## src/rtl/reg_file_sequencer.sv

```systemverilog
// Multi-cycle FETCH/DECODE/EXEC/WB sequencer driving the 16x8 register file and ALU.
// All outputs are registered; one instruction retires per fetch/decode/execute/writeback pass.
module reg_file_sequencer #(
  parameter int PC_W    = 8,
  parameter int INSTR_W = 16
) (
  input  logic               clk,
  input  logic               rst_n,
  input  logic               start,
  output logic               instr_req,
  output logic [PC_W-1:0]    instr_addr,
  input  logic               instr_valid,
  input  logic [INSTR_W-1:0] instr_data,
  output logic [3:0]         RA1,
  output logic [3:0]         RA2,
  output logic [3:0]         WA,
  output logic               write_enable,
  output logic [2:0]         alu_op,
  output logic               imm_sel,
  output logic [7:0]         imm,
  output logic               busy,
  output logic               halted
);

  localparam logic [3:0] OP_LDI  = 4'h6;
  localparam logic [3:0] OP_MOV  = 4'h7;
  localparam logic [3:0] OP_HALT = 4'hF;

  typedef enum logic [2:0] {
    S_IDLE,
    S_FETCH,
    S_DECODE,
    S_EXEC,
    S_WB,
    S_HALT
  } state_t;

  state_t          state_q, state_d;
  logic [PC_W-1:0] pc_q, pc_d;
  logic [3:0]      op_q, op_d;
  logic [3:0]      rd_q, rd_d;

  logic            req_d;
  logic            we_d;
  logic [3:0]      ra1_d, ra2_d, wa_d;
  logic [2:0]      alu_d;
  logic            isel_d;
  logic [7:0]      imm_d;
  logic            busy_d, halted_d;

  function automatic logic is_write(input logic [3:0] op);
    return (op >= 4'h1) && (op <= OP_MOV);
  endfunction

  // ALU encoding: ADD..XOR map to 0..4, LDI passes B, MOV passes A.
  function automatic logic [2:0] alu_decode(input logic [3:0] op);
    logic [2:0] f;
    f = 3'd0;
    if ((op >= 4'h1) && (op <= 4'h5)) begin
      f = 3'(op - 4'h1);
    end else if (op == OP_LDI) begin
      f = 3'd5;
    end else if (op == OP_MOV) begin
      f = 3'd6;
    end
    return f;
  endfunction

  assign instr_addr = pc_q;

  always_comb begin
    state_d = state_q;
    pc_d    = pc_q;
    op_d    = op_q;
    rd_d    = rd_q;
    req_d   = 1'b0;
    we_d    = 1'b0;
    ra1_d   = RA1;
    ra2_d   = RA2;
    wa_d    = WA;
    alu_d   = alu_op;
    isel_d  = imm_sel;
    imm_d   = imm;

    case (state_q)
      S_IDLE: begin
        if (start) begin
          state_d = S_FETCH;
          req_d   = 1'b1;
        end
      end
      S_FETCH: begin
        req_d = 1'b1;
        // Decode fields are captured straight from the accepted word so they
        // are already valid during DECODE.
        if (instr_req && instr_valid) begin
          state_d = S_DECODE;
          req_d   = 1'b0;
          pc_d    = pc_q + PC_W'(1);
          op_d    = instr_data[15:12];
          rd_d    = instr_data[11:8];
          ra1_d   = instr_data[7:4];
          ra2_d   = instr_data[3:0];
          alu_d   = alu_decode(instr_data[15:12]);
          isel_d  = (instr_data[15:12] == OP_LDI);
          imm_d   = (instr_data[15:12] == OP_LDI) ? instr_data[7:0] : 8'h00;
        end
      end
      S_DECODE: begin
        state_d = (op_q == OP_HALT) ? S_HALT : S_EXEC;
      end
      S_EXEC: begin
        state_d = S_WB;
        if (is_write(op_q)) begin
          we_d = 1'b1;
          wa_d = rd_q;
        end
      end
      S_WB: begin
        state_d = S_FETCH;
        req_d   = 1'b1;
      end
      S_HALT: begin
        state_d = S_HALT;
      end
      default: begin
        state_d = S_IDLE;
      end
    endcase

    busy_d   = (state_d != S_IDLE) && (state_d != S_HALT);
    halted_d = (state_d == S_HALT);
  end

  // Everything resets asynchronously so write_enable drops with rst_n.
  always_ff @(posedge clk or negedge rst_n) begin
    if (!rst_n) begin
      state_q      <= S_IDLE;
      pc_q         <= '0;
      op_q         <= 4'h0;
      rd_q         <= 4'h0;
      instr_req    <= 1'b0;
      write_enable <= 1'b0;
      RA1          <= 4'h0;
      RA2          <= 4'h0;
      WA           <= 4'h0;
      alu_op       <= 3'd0;
      imm_sel      <= 1'b0;
      imm          <= 8'h00;
      busy         <= 1'b0;
      halted       <= 1'b0;
    end else begin
      state_q      <= state_d;
      pc_q         <= pc_d;
      op_q         <= op_d;
      rd_q         <= rd_d;
      instr_req    <= req_d;
      write_enable <= we_d;
      RA1          <= ra1_d;
      RA2          <= ra2_d;
      WA           <= wa_d;
      alu_op       <= alu_d;
      imm_sel      <= isel_d;
      imm          <= imm_d;
      busy         <= busy_d;
      halted       <= halted_d;
    end
  end

endmodule

```

## config.mk

```make
export PLATFORM = asap7
export DESIGN_NAME = reg_file_sequencer
export DESIGN_NICKNAME = d
export VERILOG_FILES = /design/src/rtl/reg_file_sequencer.sv
export SDC_FILE = /design/constraint.sdc
export NUM_CORES = 1
export LEC_CHECK = 0
export BUFFER_PORTS_ARGS = -buffer_cell BUFx2_ASAP7_75t_R
export CORE_MARGIN = 1
export CORE_UTILIZATION = 49
export CORNER = BC
export DETAILED_ROUTE_END_ITERATION = 10
export PLACE_DENSITY = 0.84
export SLEW_MARGIN = 15
export SYNTH_ARGS = -nofsm -noshare
export SYNTH_HDL_FRONTEND = slang
export SYNTH_SLANG_ARGS = --single-unit
export TNS_END_PERCENT = 5
```

## constraint.sdc

```tcl
# times in ps, capacitances in fF
create_clock -name clk -period 170 [get_ports clk]
set_clock_uncertainty 15 [all_clocks]
set_input_delay 34 -clock clk [delete_from_list [all_inputs] [get_ports clk]]
set_output_delay 34 -clock clk [all_outputs]
set_load 1 [all_outputs]
```

==> Flow_metrics.wiki, run 1 <==
{| class="wikitable"
! Metric !! Value
|-
| M4 layer usage reported by global route || 2.204%
|-
| Clock tree from TritonCTS || built
|-
| CTS Root Cell || BUFx2_ASAP7_75t_R
|-
| Vias per cell || 5.859
|-
| Cell Area, Synth || 31.45 µm²
|-
| Placement-stage worst setup slack || -14.33 ps
|-
| Top cells by area, synth || DFFASRHQNx1_ASAP7_75t_R, AO21x1_ASAP7_75t_R, INVx1_ASAP7_75t_R
|-
| Comb pwr share || 50.4%
|-
| Remaining max-slew budget at the tightest pin || 79.42%
|-
| Minimum setup slack among reg-to-reg paths || -15 ps
|-
| Path type of the worst min-delay path || in -> async
|-
| Detailed Routing Iterations Pass 1 || 2
|-
| Placement Cell Area || 40.21 µm²
|-
| Number of remaining DRC errors || 0
|-
| Most crowded layer after global routing || M3
|-
| Proportion of total power due to net switching || 34.86%
|-
| Wire length on M4 || 58 µm
|-
| Synth warn || 1
|-
| Portion of total power attributed to the clock network || 9.2%
|-
| Clock Pin Slew Worst Setup and Hold Paths || 28 ps
|-
| Avg Cell Area, Syn || 0.1490 µm²
|-
| Total number of nets in the final design || 373
|-
| Post-route standard cell area excluding fillers || 43.26 µm²
|-
| Fin crit share || 108.8%
|-
| Largest net degree at the start of global routing || 48
|-
| Antenna Cells || 0
|-
| Starting utilization of the core area || 50.60%
|-
| Buffer depth of the longest clock path || 2
|-
| Violations in the final reports || negative setup slack
|-
| P_int || 0.001190 W
|-
| Area share of the largest cell type after synthesis || 56.65%
|-
| Setup crit start kind || register
|-
| Quantity of I/O buffers inserted on ports || 55
|-
| Weighted congestion reported at the end of routability-driven placement || 0.5520
|-
| Required time of the critical path || 183 ps
|-
| Worst flop-to-flop path endpoint || instr_addr[6]
|-
| Total negative slack for setup checks || -370.7 ps
|-
| Final count of pins violating max slew || 0
|-
| Share of post-route cells with drive strength above 1 || 40.91%
|-
| Unrepaired setup endpoints after global routing || true
|-
| Max Fclk || 5408 MHz
|-
| Source-to-sink clock delay at the later pin of the worst-skew pair || 40 ps
|-
| M3 demand-to-capacity share in global routing || 17.13%
|-
| Count of standard-cell rows || 29
|-
| Area leader, netlist || DFFASRHQNx1_ASAP7_75t_R
|-
| H-tree depth || 2
|-
| Total congestion overflow after global routing || 0
|-
| Commonest cells after routing, fill and taps aside || BUFx2_ASAP7_75t_R, DFFASRHQNx1_ASAP7_75t_R, TIEHIx1_ASAP7_75t_R
|-
| Utilization of the core after routing || 69.60%
|-
| DP Cell Count || 379
|-
| Final period demand of the worst path || 184.9 ps
|-
| Post-synthesis cell count || 211
|-
| Core region area || 62.15 µm²
|-
| Number of clock sinks seen by CTS || 47
|-
| Synth unique cells || 28
|-
| Vert. Die Dim || 10.01 µm
|-
| Finished Layout Cells || 410
|-
| Total of fill cells in the finished design || 305
|-
| Starting DRC count in detailed routing || 42
|-
| Overall die area || 100.2 µm²
|-
| Number of maximum-capacitance violations || 0
|-
| Startpoint of the most critical register-to-register path || state_q[2]
|-
| Share of total power in sequential cells || 40.4%
|-
| DP HPWL || 442.8 µm
|-
| Share of synthesized area occupied by flip-flops and latches || 56.65%
|-
| Tot GR Track Use || 8.029%
|-
| Net switching power || 0.0006367 W
|-
| Final Worst Setup Slack || -14.92 ps
|-
| WL M3 || 326 µm
|-
| Largest fanout of any net on the critical path || 7
|-
| Final ANT Viol Nets || 0
|-
| Run status || finished, violations left
|-
| PwrDens || 42220 nW/µm²
|-
| Depth of the worst register-to-register path || 4
|-
| Data arrival time of the critical path || 198 ps
|-
| Post-synthesis sequential element count || 47
|-
| First-pass GRT wire length || 1031 µm
|-
| Vias in the first global route || 2283
|-
| Worst-margin pin slew || 65.85 ps
|-
| M2 usage || 16.68%
|-
| Total leakage power || 21.55 nW
|-
| Peak supply drop || 8.942 mV
|-
| Wirelength per Cell || 1.510 µm
|-
| Area Overhead vs Synth || 37.55%
|-
| Total setup violations reported at the end of the flow || 41
|-
| Num CTS Buffers || 5
|-
| Kind of end point of the critical path || register
|-
| Most common library cell in the layout ignoring fill and taps || BUFx2_ASAP7_75t_R
|-
| Start-to-end type of the worst setup path || reg -> reg
|-
| Wire length on M2 || 198 µm
|-
| Count of final hold-check violations || 0
|-
| Chip width || 10.01 µm
|-
| Vias || 2402
|-
| I/O pin cnt || 56
|-
| Detailed-route wire length || 619 µm
|}
[worst max-delay path, cell delays in order (launching register included)]
cell and delay, ps:
DFFASRHQNx1_ASAP7_75t_R 55, NAND2x2_ASAP7_75t_R 9, OR4x2_ASAP7_75t_R 37, OR5x1_ASAP7_75t_R 35, XNOR2x2_ASAP7_75t_R 21
[kinds of logic (layout without fill, tap and decap cells)]
group | count (synthesis) | after routing | share of synthesized area, %
flops | 47 | 47 | 56.65
simple gates | 56 | 56 | 16.60
xor+xnor | 6 | 6 | 3.153
buf+inv | 54 | 149 | 9.226
other cells | 1 | 47 | 0.1391
compound gates | 47 | 47 | 14.23
[registers in the layout, summed over array words and instances, names as in the netlist, 3 cells and up]
| register | cells |
|---|---|
| alu_op | 3 |
| RA2 | 4 |
| state_q | 3 |
| rd_q | 4 |
| WA | 4 |
| RA1 | 4 |
| op_q | 4 |
| imm | 8 |
| instr_addr | 8 |
[synth_stat cells]
| cell type | instances |
|---|---|
| AND2x2_ASAP7_75t_R | 13 |
| AND3x1_ASAP7_75t_R | 9 |
| AND4x1_ASAP7_75t_R | 3 |
| AND5x1_ASAP7_75t_R | 2 |
| AO21x1_ASAP7_75t_R | 30 |
| AO22x1_ASAP7_75t_R | 2 |
| AO32x1_ASAP7_75t_R | 1 |
| AOI21x1_ASAP7_75t_R | 2 |
| BUFx2_ASAP7_75t_R | 4 |
| BUFx3_ASAP7_75t_R | 3 |
| BUFx4f_ASAP7_75t_R | 1 |
| BUFx6f_ASAP7_75t_R | 2 |
| DFFASRHQNx1_ASAP7_75t_R | 47 |
| INVx1_ASAP7_75t_R | 43 |
| INVx2_ASAP7_75t_R | 1 |
| NAND2x1_ASAP7_75t_R | 7 |
| NAND2x2_ASAP7_75t_R | 1 |
| NAND3x1_ASAP7_75t_R | 1 |
| NOR2x1_ASAP7_75t_R | 8 |
| OA21x2_ASAP7_75t_R | 11 |
| OAI21x1_ASAP7_75t_R | 1 |
| OR2x2_ASAP7_75t_R | 2 |
| OR3x1_ASAP7_75t_R | 5 |
| OR4x1_ASAP7_75t_R | 4 |
| OR5x1_ASAP7_75t_R | 1 |
| TIEHIx1_ASAP7_75t_R | 1 |
| XNOR2x1_ASAP7_75t_R | 2 |
| XNOR2x2_ASAP7_75t_R | 4 |
[per-stage QoR]
stage	hold WS, ps	power [W]
2_1_floorplan	2.097	0.001320
3_5_place_dp	26.59	0.001594
5_1_grt	1.974	0.001890
6_report	2.536	0.001826
4_1_cts	0.1685	0.001817
3_3_place_gp	26.07	0.001578
[power by group through the flow]
stage / clock network (W) / logic (W) / registers, W
finish: 0.000168 / 0.000921 / 0.000738
global route: 0.000179 / 0.000964 / 0.000747
detailed placement: 0 / 0.000847 / 0.000747
CTS: 0.000168 / 0.000914 / 0.000735
global placement: 0 / 0.000836 / 0.000743
floorplan: 0 / 0.000576 / 0.000744
[routing by layer]
layer,vias to the layer above,share of wire (%)
M1,898,-
M2,1284,32
M3,176,53
M4,44,9.4
M5,0,5.7
M6,0,0
M7,-,0
[how the worst max path moves through the flow]
stage                 from             to
6_report        state_q[2]  instr_addr[6]
5_1_grt         state_q[2]  instr_addr[6]
4_1_cts         state_q[2]  instr_addr[6]
3_5_place_dp    state_q[2]        op_q[1]
3_3_place_gp   instr_valid        op_q[1]
2_1_floorplan   state_q[1]  instr_addr[5]
[repair_timing]
| action | CTS | global route |
|---|---|---|
| hold buffers | 15 | 4 |
| gates resized for setup | 15 | 4 |
| setup endpoints to repair | 45 | 44 |
| hold endpoints to repair | 61 | 4 |
| gates cloned | 1 | 0 |
| pin swaps | 4 | 2 |
| setup buffers | 5 | 0 |
[final cells by class]
cell class              instances  area (µm²)  share of cell area, %
tie cells                      47       2.056                  4.752
inverters                      44       1.968                  4.550
clock buffers                   6      0.4374                  1.011
well taps                      58       1.691                  3.910
multi-input cells             109       11.18                  25.85
flip-flops and latches         47       17.82                  41.19
repair buffers                 99       8.106                  18.74
Note: power is estimated with default switching activity, not from simulation.
==> run 2, diff against run 1 <==
--- a/config.mk
+++ b/config.mk
@@ -5,6 +5,7 @@
 export SDC_FILE = /design/constraint.sdc
 export NUM_CORES = 1
 export LEC_CHECK = 0
+export ABC_CLOCK_PERIOD_IN_PS = 170
 export BUFFER_PORTS_ARGS = -buffer_cell BUFx2_ASAP7_75t_R
 export CORE_MARGIN = 1
 export CORE_UTILIZATION = 49
==> constraint.sdc (replaced) <==
# times in ps, capacitances in fF
create_clock -name clk -period 170 [get_ports clk]
set_clock_uncertainty 15 [all_clocks]
set_input_delay 25.5 -clock clk [delete_from_list [all_inputs] [get_ports clk]]
set_output_delay 25.5 -clock clk [all_outputs]
set_load 1 [all_outputs]
==> run 2 against run 1 <==
Compared with the run above: the run ends with negative hold slack, negative setup slack unresolved; maximum frequency decreased by 0.35%; global-route usage fell by 0.16 points; via count shrank 0.62%; worst hold slack lost 3.1 ps; register-to-register slack is essentially flat; first-iteration DRC count increased by 19%; count of clock-buffer cells in the layout is 2 higher; total power up 3.2%; die area stayed put; setup slack worse by 0.66 ps; sequential share of layout area decreased by 0.74 points.
==> Flow_metrics.wiki, run 2 (same netlist as run 1, synthesis figures left out) <==
{| class="wikitable"
! Metric !! Value
|-
| Clock Pin Slew Worst Setup and Hold Paths || 29 ps (was 28 ps)
|-
| Required time of the critical path || 184 ps (was 183 ps)
|-
| Comb pwr share || 48.8% (was 50.4%)
|-
| Setup crit start kind || register (unchanged)
|-
| Detailed Routing Iterations Pass 1 || 2 (unchanged)
|-
| Total congestion overflow after global routing || 0 (unchanged)
|-
| Final Worst Setup Slack || -15.58 ps (was -14.92 ps)
|-
| Post-layout power || 0.001884 W (was 0.001826 W)
|-
| Source-to-sink clock delay at the later pin of the worst-skew pair || 40 ps (about the same)
|-
| Share of post-route cells with drive strength above 1 || 42.22% (was 40.91%)
|-
| Number of clock sinks seen by CTS || 47 (unchanged)
|-
| Net switching power || 0.0006446 W (was 0.0006367 W)
|-
| CP cell instances || NAND2x2 -> OR4x2 -> OR5x1 -> XNOR2x2 (unchanged)
|-
| Final count of pins violating max slew || 0 (unchanged)
|-
| Path type of the worst min-delay path || in -> async (unchanged)
|-
| Core region area || 62.15 µm² (unchanged)
|-
| DP HPWL || 441.3 µm (was 442.8 µm)
|-
| Buffer depth of the longest clock path || 2 (unchanged)
|-
| Number of maximum-capacitance violations || 0 (unchanged)
|-
| Delay of the slowest cell on the worst path || 55 ps (about the same)
|-
| Clock tree from TritonCTS || built (unchanged)
|-
| Starting DRC count in detailed routing || 50 (was 42)
|-
| Wirelength per Cell || 1.469 µm (was 1.510 µm)
|-
| Commonest cells after routing, fill and taps aside || BUFx2_ASAP7_75t_R, DFFASRHQNx1_ASAP7_75t_R, TIEHIx1_ASAP7_75t_R (unchanged)
|-
| Remaining max-slew budget at the tightest pin || 75.81% (was 79.42%)
|-
| Vias || 2387 (was 2402)
|-
| Total number of nets in the final design || 379 (was 373)
|-
| Reg area || 17.82 µm² (unchanged)
|-
| Total setup violations reported at the end of the flow || 38 (was 41)
|-
| Starting utilization of the core area || 50.60% (unchanged)
|-
| I/O pin cnt || 56 (unchanged)
|-
| Area Overhead vs Synth || 40.06% (was 37.55%)
|-
| Tot GR Track Use || 7.867% (was 8.029%)
|-
| Vias in the first global route || 2284 (was 2283)
|-
| Total leakage power || 21.86 nW (was 21.55 nW)
|-
| Total negative slack for setup checks || -348.2 ps (was -370.7 ps)
|-
| Data arrival time of the critical path || 200 ps (was 198 ps)
|-
| Kind of end point of the critical path || register (unchanged)
|-
| Overall die area || 100.2 µm² (unchanged)
|-
| PwrDens || 42780 nW/µm² (was 42220 nW/µm²)
|-
| Detailed-route wire length || 614 µm (was 619 µm)
|-
| H-tree depth || 2 (unchanged)
|-
| Area occupied by multi-input gates || 11.23 µm² (was 11.18 µm²)
|-
| Fin crit share || 109.2% (was 108.8%)
|-
| Cell type of the slowest stage on the worst timing path || DFFASRHQNx1_ASAP7_75t_R (unchanged)
|-
| Count of standard-cell rows || 29 (unchanged)
|-
| Total of fill cells in the finished design || 313 (was 305)
|-
| Start-to-end type of the worst setup path || reg -> reg (unchanged)
|-
| Peak supply drop || 8.293 mV (was 8.942 mV)
|-
| Unrepaired setup endpoints after global routing || true (unchanged)
|-
| Chip width || 10.01 µm (unchanged)
|-
| Run status || finished, violations left (unchanged)
|-
| P_int || 0.001239 W (was 0.001190 W)
|-
| Worst-margin pin slew || 77.42 ps (was 65.85 ps)
|-
| Vias per cell || 5.711 (was 5.859)
|-
| Weighted congestion reported at the end of routability-driven placement || 0.5578 (was 0.5520)
|-
| Proportion of total power due to net switching || 34.21% (was 34.86%)
|-
| WHS || -0.5359 ps (was 2.536 ps)
|-
| CTS Root Cell || BUFx2_ASAP7_75t_R (unchanged)
|-
| Share of total power in sequential cells || 39.1% (was 40.4%)
|-
| Antenna Cells || 0 (unchanged)
|-
| Num CTS Buffers || 5 (unchanged)
|-
| Utilization of the core after routing || 70.87% (was 69.60%)
|-
| First-pass GRT wire length || 1023 µm (was 1031 µm)
|-
| Quantity of I/O buffers inserted on ports || 55 (unchanged)
|-
| Largest fanout of any net on the critical path || 7 (unchanged)
|-
| Largest net degree at the start of global routing || 48 (unchanged)
|-
| Vert. Die Dim || 10.01 µm (unchanged)
|-
| Count of final hold-check violations || 1 (was 0)
|-
| Most common library cell in the layout ignoring fill and taps || BUFx2_ASAP7_75t_R (unchanged)
|-
| Final ANT Viol Nets || 0 (unchanged)
|-
| Violations in the final reports || negative hold slack, negative setup slack (was negative setup slack)
|-
| Final period demand of the worst path || 185.6 ps (was 184.9 ps)
|-
| Portion of total power attributed to the clock network || 12.1% (was 9.2%)
|-
| Number of remaining DRC errors || 0 (unchanged)
|-
| Max Fclk || 5389 MHz (was 5408 MHz)
|}
## run 2: changes by cell type in the layout (fill, tap and decap cells not counted), sizes merged
cell	delta
BUF	+8
## run 2: layout make-up
| cell class | count | area share (%) |
|---|---|---|
| tap | 58 | 3.840 |
| tie | 47 | 4.667 |
| inverter | 44 | 4.469 |
| timing repair buffer | 105 | 19.30 |
| sequential | 47 | 40.45 |
| clock buffer | 8 | 1.787 |
| multi-input combinational | 109 | 25.49 |
## run 2: worst max-delay path, delay by kind of cell (launching register included)
| kind | cells | cell delay (ps) |
|---|---|---|
| xor+xnor | 1 | 21 |
| flops | 1 | 55 |
| simple gates | 3 | 82 |
## run 2: final timing paths
kind,startpoint,endpoint,slack [ps],cells past startpoint
worst max-delay path,state_q[2],instr_addr[6],-16,4
worst min register to register,instr_addr[7],instr_addr[7],27,2
worst min-delay path,rst_n,RA1[3],-0.5,4
max in group asynchronous,rst_n,op_q[2],112,4
min in group clk,instr_data[7],imm[7],0.7,4
worst max register to register,state_q[2],instr_addr[6],-16,4
## run 2: through the flow
stage,worst slack (ps),instance area [µm²],hold slack [ps],std cells
floorplan,-14.23,33.69,-6.404,257
global placement,-15.67,40.12,25.84,378
detailed placement,-19.37,40.12,25.92,378
CTS,-14.57,43.49,0.3467,415
global route,-17.11,44.05,0.1445,418
finish,-15.58,44.05,-0.5359,418
## run 2: power groups by stage
stage	registers, W	clock network [W]	logic (W)
6_report	0.000736	0.000228	0.000920
5_1_grt	0.000747	0.000238	0.000964
4_1_cts	0.000734	0.000227	0.000890
3_5_place_dp	0.000746	0	0.000844
3_3_place_gp	0.000742	0	0.000831
2_1_floorplan	0.000744	0	0.000576
## run 2: routing by layer
| metal | global-route usage (%) | up-vias | wire, µm | share of wire [%] |
|---|---|---|---|---|
| M7 | 0 | - | 0 | 0 |
| M6 | 0 | 0 | 0 | 0 |
| M5 | 3.021 | 0 | 33 | 5.4 |
| M4 | 2.082 | 47 | 57 | 9.3 |
| M3 | 16.94 | 158 | 323 | 53 |
| M2 | 16.20 | 1270 | 199 | 32 |
| M1 | - | 912 | - | - |
## run 2: timing repair
item | CTS | global route
pin swaps | 6 | 4
setup buffers | 3 | 1
endpoints found under the setup margin | 38 | 45
resized for setup | 10 | 8
hold buffers | 26 | 2
hold endpoints to repair | 74 | 2
==> run 3, diff against run 2 <==
--- a/config.mk
+++ b/config.mk
@@ -7,9 +7,11 @@
 export LEC_CHECK = 0
 export ABC_CLOCK_PERIOD_IN_PS = 170
 export BUFFER_PORTS_ARGS = -buffer_cell BUFx2_ASAP7_75t_R
+export CAP_MARGIN = 25
 export CORE_MARGIN = 1
 export CORE_UTILIZATION = 49
 export CORNER = BC
+export CTS_BUF_LIST = BUFx4_ASAP7_75t_R BUFx8_ASAP7_75t_R BUFx16f_ASAP7_75t_R
 export DETAILED_ROUTE_END_ITERATION = 10
 export PLACE_DENSITY = 0.84
 export SLEW_MARGIN = 15
==> run 3 against run 2 <==
Compared with the run above: global-route usage rose by 0.11 points; cell area is 0.13% higher; register-to-register slack better by 2 ps; largest cell class unchanged; first-iteration DRC count rose by 6.0%; via count decreased by 1.4%; sequential cell count did not move; clock power rose by 16%; total power grew 1.4%; the run still ends with negative hold slack, negative setup slack unresolved.
==> Flow_metrics.wiki, run 3 (same netlist as run 1, synthesis figures left out) <==
{| class="wikitable"
! Metric !! Value
|-
| Start-to-end type of the worst setup path || reg -> reg (unchanged)
|-
| Tot GR Track Use || 7.982% (was 7.867%)
|-
| Clock Pin Slew Worst Setup and Hold Paths || 19 ps (was 29 ps)
|-
| Detailed-route wire length || 619 µm (was 614 µm)
|-
| Num CTS Buffers || 5 (unchanged)
|-
| Utilization of the core after routing || 70.96% (was 70.87%)
|-
| Remaining max-slew budget at the tightest pin || 76.47% (was 75.81%)
|-
| Proportion of total power due to net switching || 33.63% (was 34.21%)
|-
| DP HPWL || 441.3 µm (unchanged)
|-
| Number of clock sinks seen by CTS || 47 (unchanged)
|-
| Final ANT Viol Nets || 0 (unchanged)
|-
| Required time of the critical path || 185 ps (was 184 ps)
|-
| Vias in the first global route || 2291 (was 2284)
|-
| WL M3 || 318 µm (was 323 µm)
|-
| I/O pin cnt || 56 (unchanged)
|-
| Vert. Die Dim || 10.01 µm (unchanged)
|-
| Wire length on M2 || 207 µm (was 199 µm)
|-
| Overall die area || 100.2 µm² (unchanged)
|-
| Weighted congestion reported at the end of routability-driven placement || 0.5578 (unchanged)
|-
| Largest fanout of any net on the critical path || 7 (unchanged)
|-
| First-pass GRT wire length || 1032 µm (was 1023 µm)
|-
| Share of post-route cells with drive strength above 1 || 42.06% (was 42.22%)
|-
| Starting DRC count in detailed routing || 53 (was 50)
|-
| Worst-margin pin slew || 75.30 ps (was 77.42 ps)
|-
| Post-layout power || 0.001911 W (was 0.001884 W)
|-
| Net switching power || 0.0006427 W (was 0.0006446 W)
|-
| CTS Root Cell || BUFx4_ASAP7_75t_R (was BUFx2_ASAP7_75t_R)
|-
| Violations in the final reports || negative hold slack, negative setup slack (unchanged)
|-
| Largest net degree at the start of global routing || 48 (unchanged)
|-
| Clock tree from TritonCTS || built (unchanged)
|-
| Source-to-sink clock delay at the later pin of the worst-skew pair || 42 ps (was 40 ps)
|-
| Count of standard-cell rows || 29 (unchanged)
|-
| Detailed Routing Iterations Pass 1 || 2 (unchanged)
|-
| PwrDens || 43330 nW/µm² (was 42780 nW/µm²)
|-
| Total leakage power || 21.89 nW (was 21.86 nW)
|-
| Wire length on M4 || 55 µm (was 57 µm)
|-
| Count of final hold-check violations || 1 (unchanged)
|-
| Area occupied by multi-input gates || 11.23 µm² (unchanged)
|-
| Fin crit share || 107.8% (was 109.2%)
|-
| Final period demand of the worst path || 183.2 ps (was 185.6 ps)
|-
| Antenna Cells || 0 (unchanged)
|-
| Unrepaired setup endpoints after global routing || true (unchanged)
|-
| Total number of nets in the final design || 378 (was 379)
|-
| Delay of the slowest cell on the worst path || 52 ps (was 55 ps)
|-
| Chip width || 10.01 µm (unchanged)
|-
| Vias per cell || 5.645 (was 5.711)
|-
| Area Overhead vs Synth || 40.24% (was 40.06%)
|-
| WHS || -0.3178 ps (was -0.5359 ps)
|-
| Vias || 2354 (was 2387)
|-
| Kind of end point of the critical path || register (unchanged)
|-
| Number of remaining DRC errors || 0 (unchanged)
|-
| Reg area || 17.82 µm² (unchanged)
|-
| Quantity of I/O buffers inserted on ports || 55 (unchanged)
|-
| Peak supply drop || 9.457 mV (was 8.293 mV)
|-
| Kind of cell adding the most delay to the critical path || simple AND/OR/NAND/NOR gates (unchanged)
|-
| Number of maximum-capacitance violations || 0 (unchanged)
|-
| Total of fill cells in the finished design || 310 (was 313)
|-
| Comb pwr share || 47.6% (was 48.8%)
|-
| Total congestion overflow after global routing || 0 (unchanged)
|-
| Most common library cell in the layout ignoring fill and taps || BUFx2_ASAP7_75t_R (unchanged)
|-
| Core region area || 62.15 µm² (unchanged)
|-
| Path type of the worst min-delay path || in -> reg (was in -> async)
|-
| Data arrival time of the critical path || 198 ps (was 200 ps)
|-
| Buffers and inverters on the worst path || 0 (unchanged)
|-
| Share of total power in sequential cells || 38.6% (was 39.1%)
|-
| Buffer depth of the longest clock path || 2 (unchanged)
|-
| Total setup violations reported at the end of the flow || 38 (unchanged)
|-
| Final count of pins violating max slew || 0 (unchanged)
|-
| Commonest cells after routing, fill and taps aside || BUFx2_ASAP7_75t_R, DFFASRHQNx1_ASAP7_75t_R, TIEHIx1_ASAP7_75t_R (unchanged)
|-
| Placement-stage worst setup slack || -19.37 ps (unchanged)
|-
| Final Worst Setup Slack || -13.22 ps (was -15.58 ps)
|-
| Cell type of the slowest stage on the worst timing path || DFFASRHQNx1_ASAP7_75t_R (unchanged)
|-
| Portion of total power attributed to the clock network || 13.9% (was 12.1%)
|-
| Wirelength per Cell || 1.484 µm (was 1.469 µm)
|-
| P_int || 0.001268 W (was 0.001239 W)
|-
| Setup crit start kind || register (unchanged)
|-
| H-tree depth || 2 (unchanged)
|-
| Run status || finished, violations left (unchanged)
|-
| Max Fclk || 5458 MHz (was 5389 MHz)
|-
| CP cell instances || NAND2x2 -> OR4x2 -> OR5x1 -> XNOR2x2 (unchanged)
|-
| Starting utilization of the core area || 50.60% (unchanged)
|}
run 3: cell count changes in the layout (fill, tap and decap cells not counted):
| cell | previous run | this run |
|---|---|---|
| BUFx2_ASAP7_75t_R | 85 | 81 |
| BUFx4_ASAP7_75t_R | 0 | 6 |
| BUFx3_ASAP7_75t_R | 20 | 17 |
run 3: layout make-up:
cell class              count  area share (%)
flip-flops and latches     47           40.40
multi-input cells         109           25.45
repair buffers            104           19.01
tie cells                  47           4.661
inverters                  44           4.463
well taps                  58           3.835
clock buffers               8           2.182
run 3: timing repair:
item	4_1_cts	5_1_grt
gates resized for setup	9	7
setup buffers	3	0
hold buffers	26	2
pin swaps	6	2
hold endpoints to repair	75	2
endpoints found under the setup margin	38	42
run 3: power groups by stage:
stage	clock network (W)	registers [W]	logic (W)
after floorplan	0	0.000744	0.000576
after global placement	0	0.000742	0.000831
after detailed placement	0	0.000746	0.000844
after CTS	0.000264	0.000736	0.000889
after global routing	0.000276	0.000747	0.000954
final	0.000265	0.000737	0.000909
run 3: path summary, 6_finish.rpt:
kind,startpoint,to,slack [ps],cells past startpoint
worst max-delay path,state_q[2],instr_addr[6],-13,4
worst min-delay path,instr_data[6],imm[6],-0.3,4
worst max register to register,state_q[2],instr_addr[6],-13,4
worst min register to register,instr_addr[7],instr_addr[7],27,2
max in group asynchronous,rst_n,op_q[2],114,4
min in group asynchronous,rst_n,RA1[3],1,4
run 3: layer usage:
metal	global-route usage, %	part of all wire, %	vias to the layer above
M4	2.041	8.9	45
M5	3.319	6.0	0
M2	16.76	33	1249
M6	0	0	0
M7	0	0	-
M1	-	-	910
M3	16.78	51	150
run 3: through the flow:
step / TNS [ps] / hold WS [ps] / instances / area (µm²)
global route: -386.7 / 0.4056 / 417 / 44.10
detailed placement: -359.2 / 25.92 / 378 / 40.12
floorplan: -304.8 / -6.404 / 257 / 33.69
CTS: -231.5 / 0.06280 / 415 / 43.64
finish: -293.1 / -0.3178 / 417 / 44.10
global placement: -316.7 / 25.84 / 378 / 40.12
run 3: worst reg2reg max path, stage by stage (launching register included):
cell and delay (ps):
DFFASRHQNx1_ASAP7_75t_R 52, NAND2x2_ASAP7_75t_R 9, OR4x2_ASAP7_75t_R 40, OR5x1_ASAP7_75t_R 35, XNOR2x2_ASAP7_75t_R 21
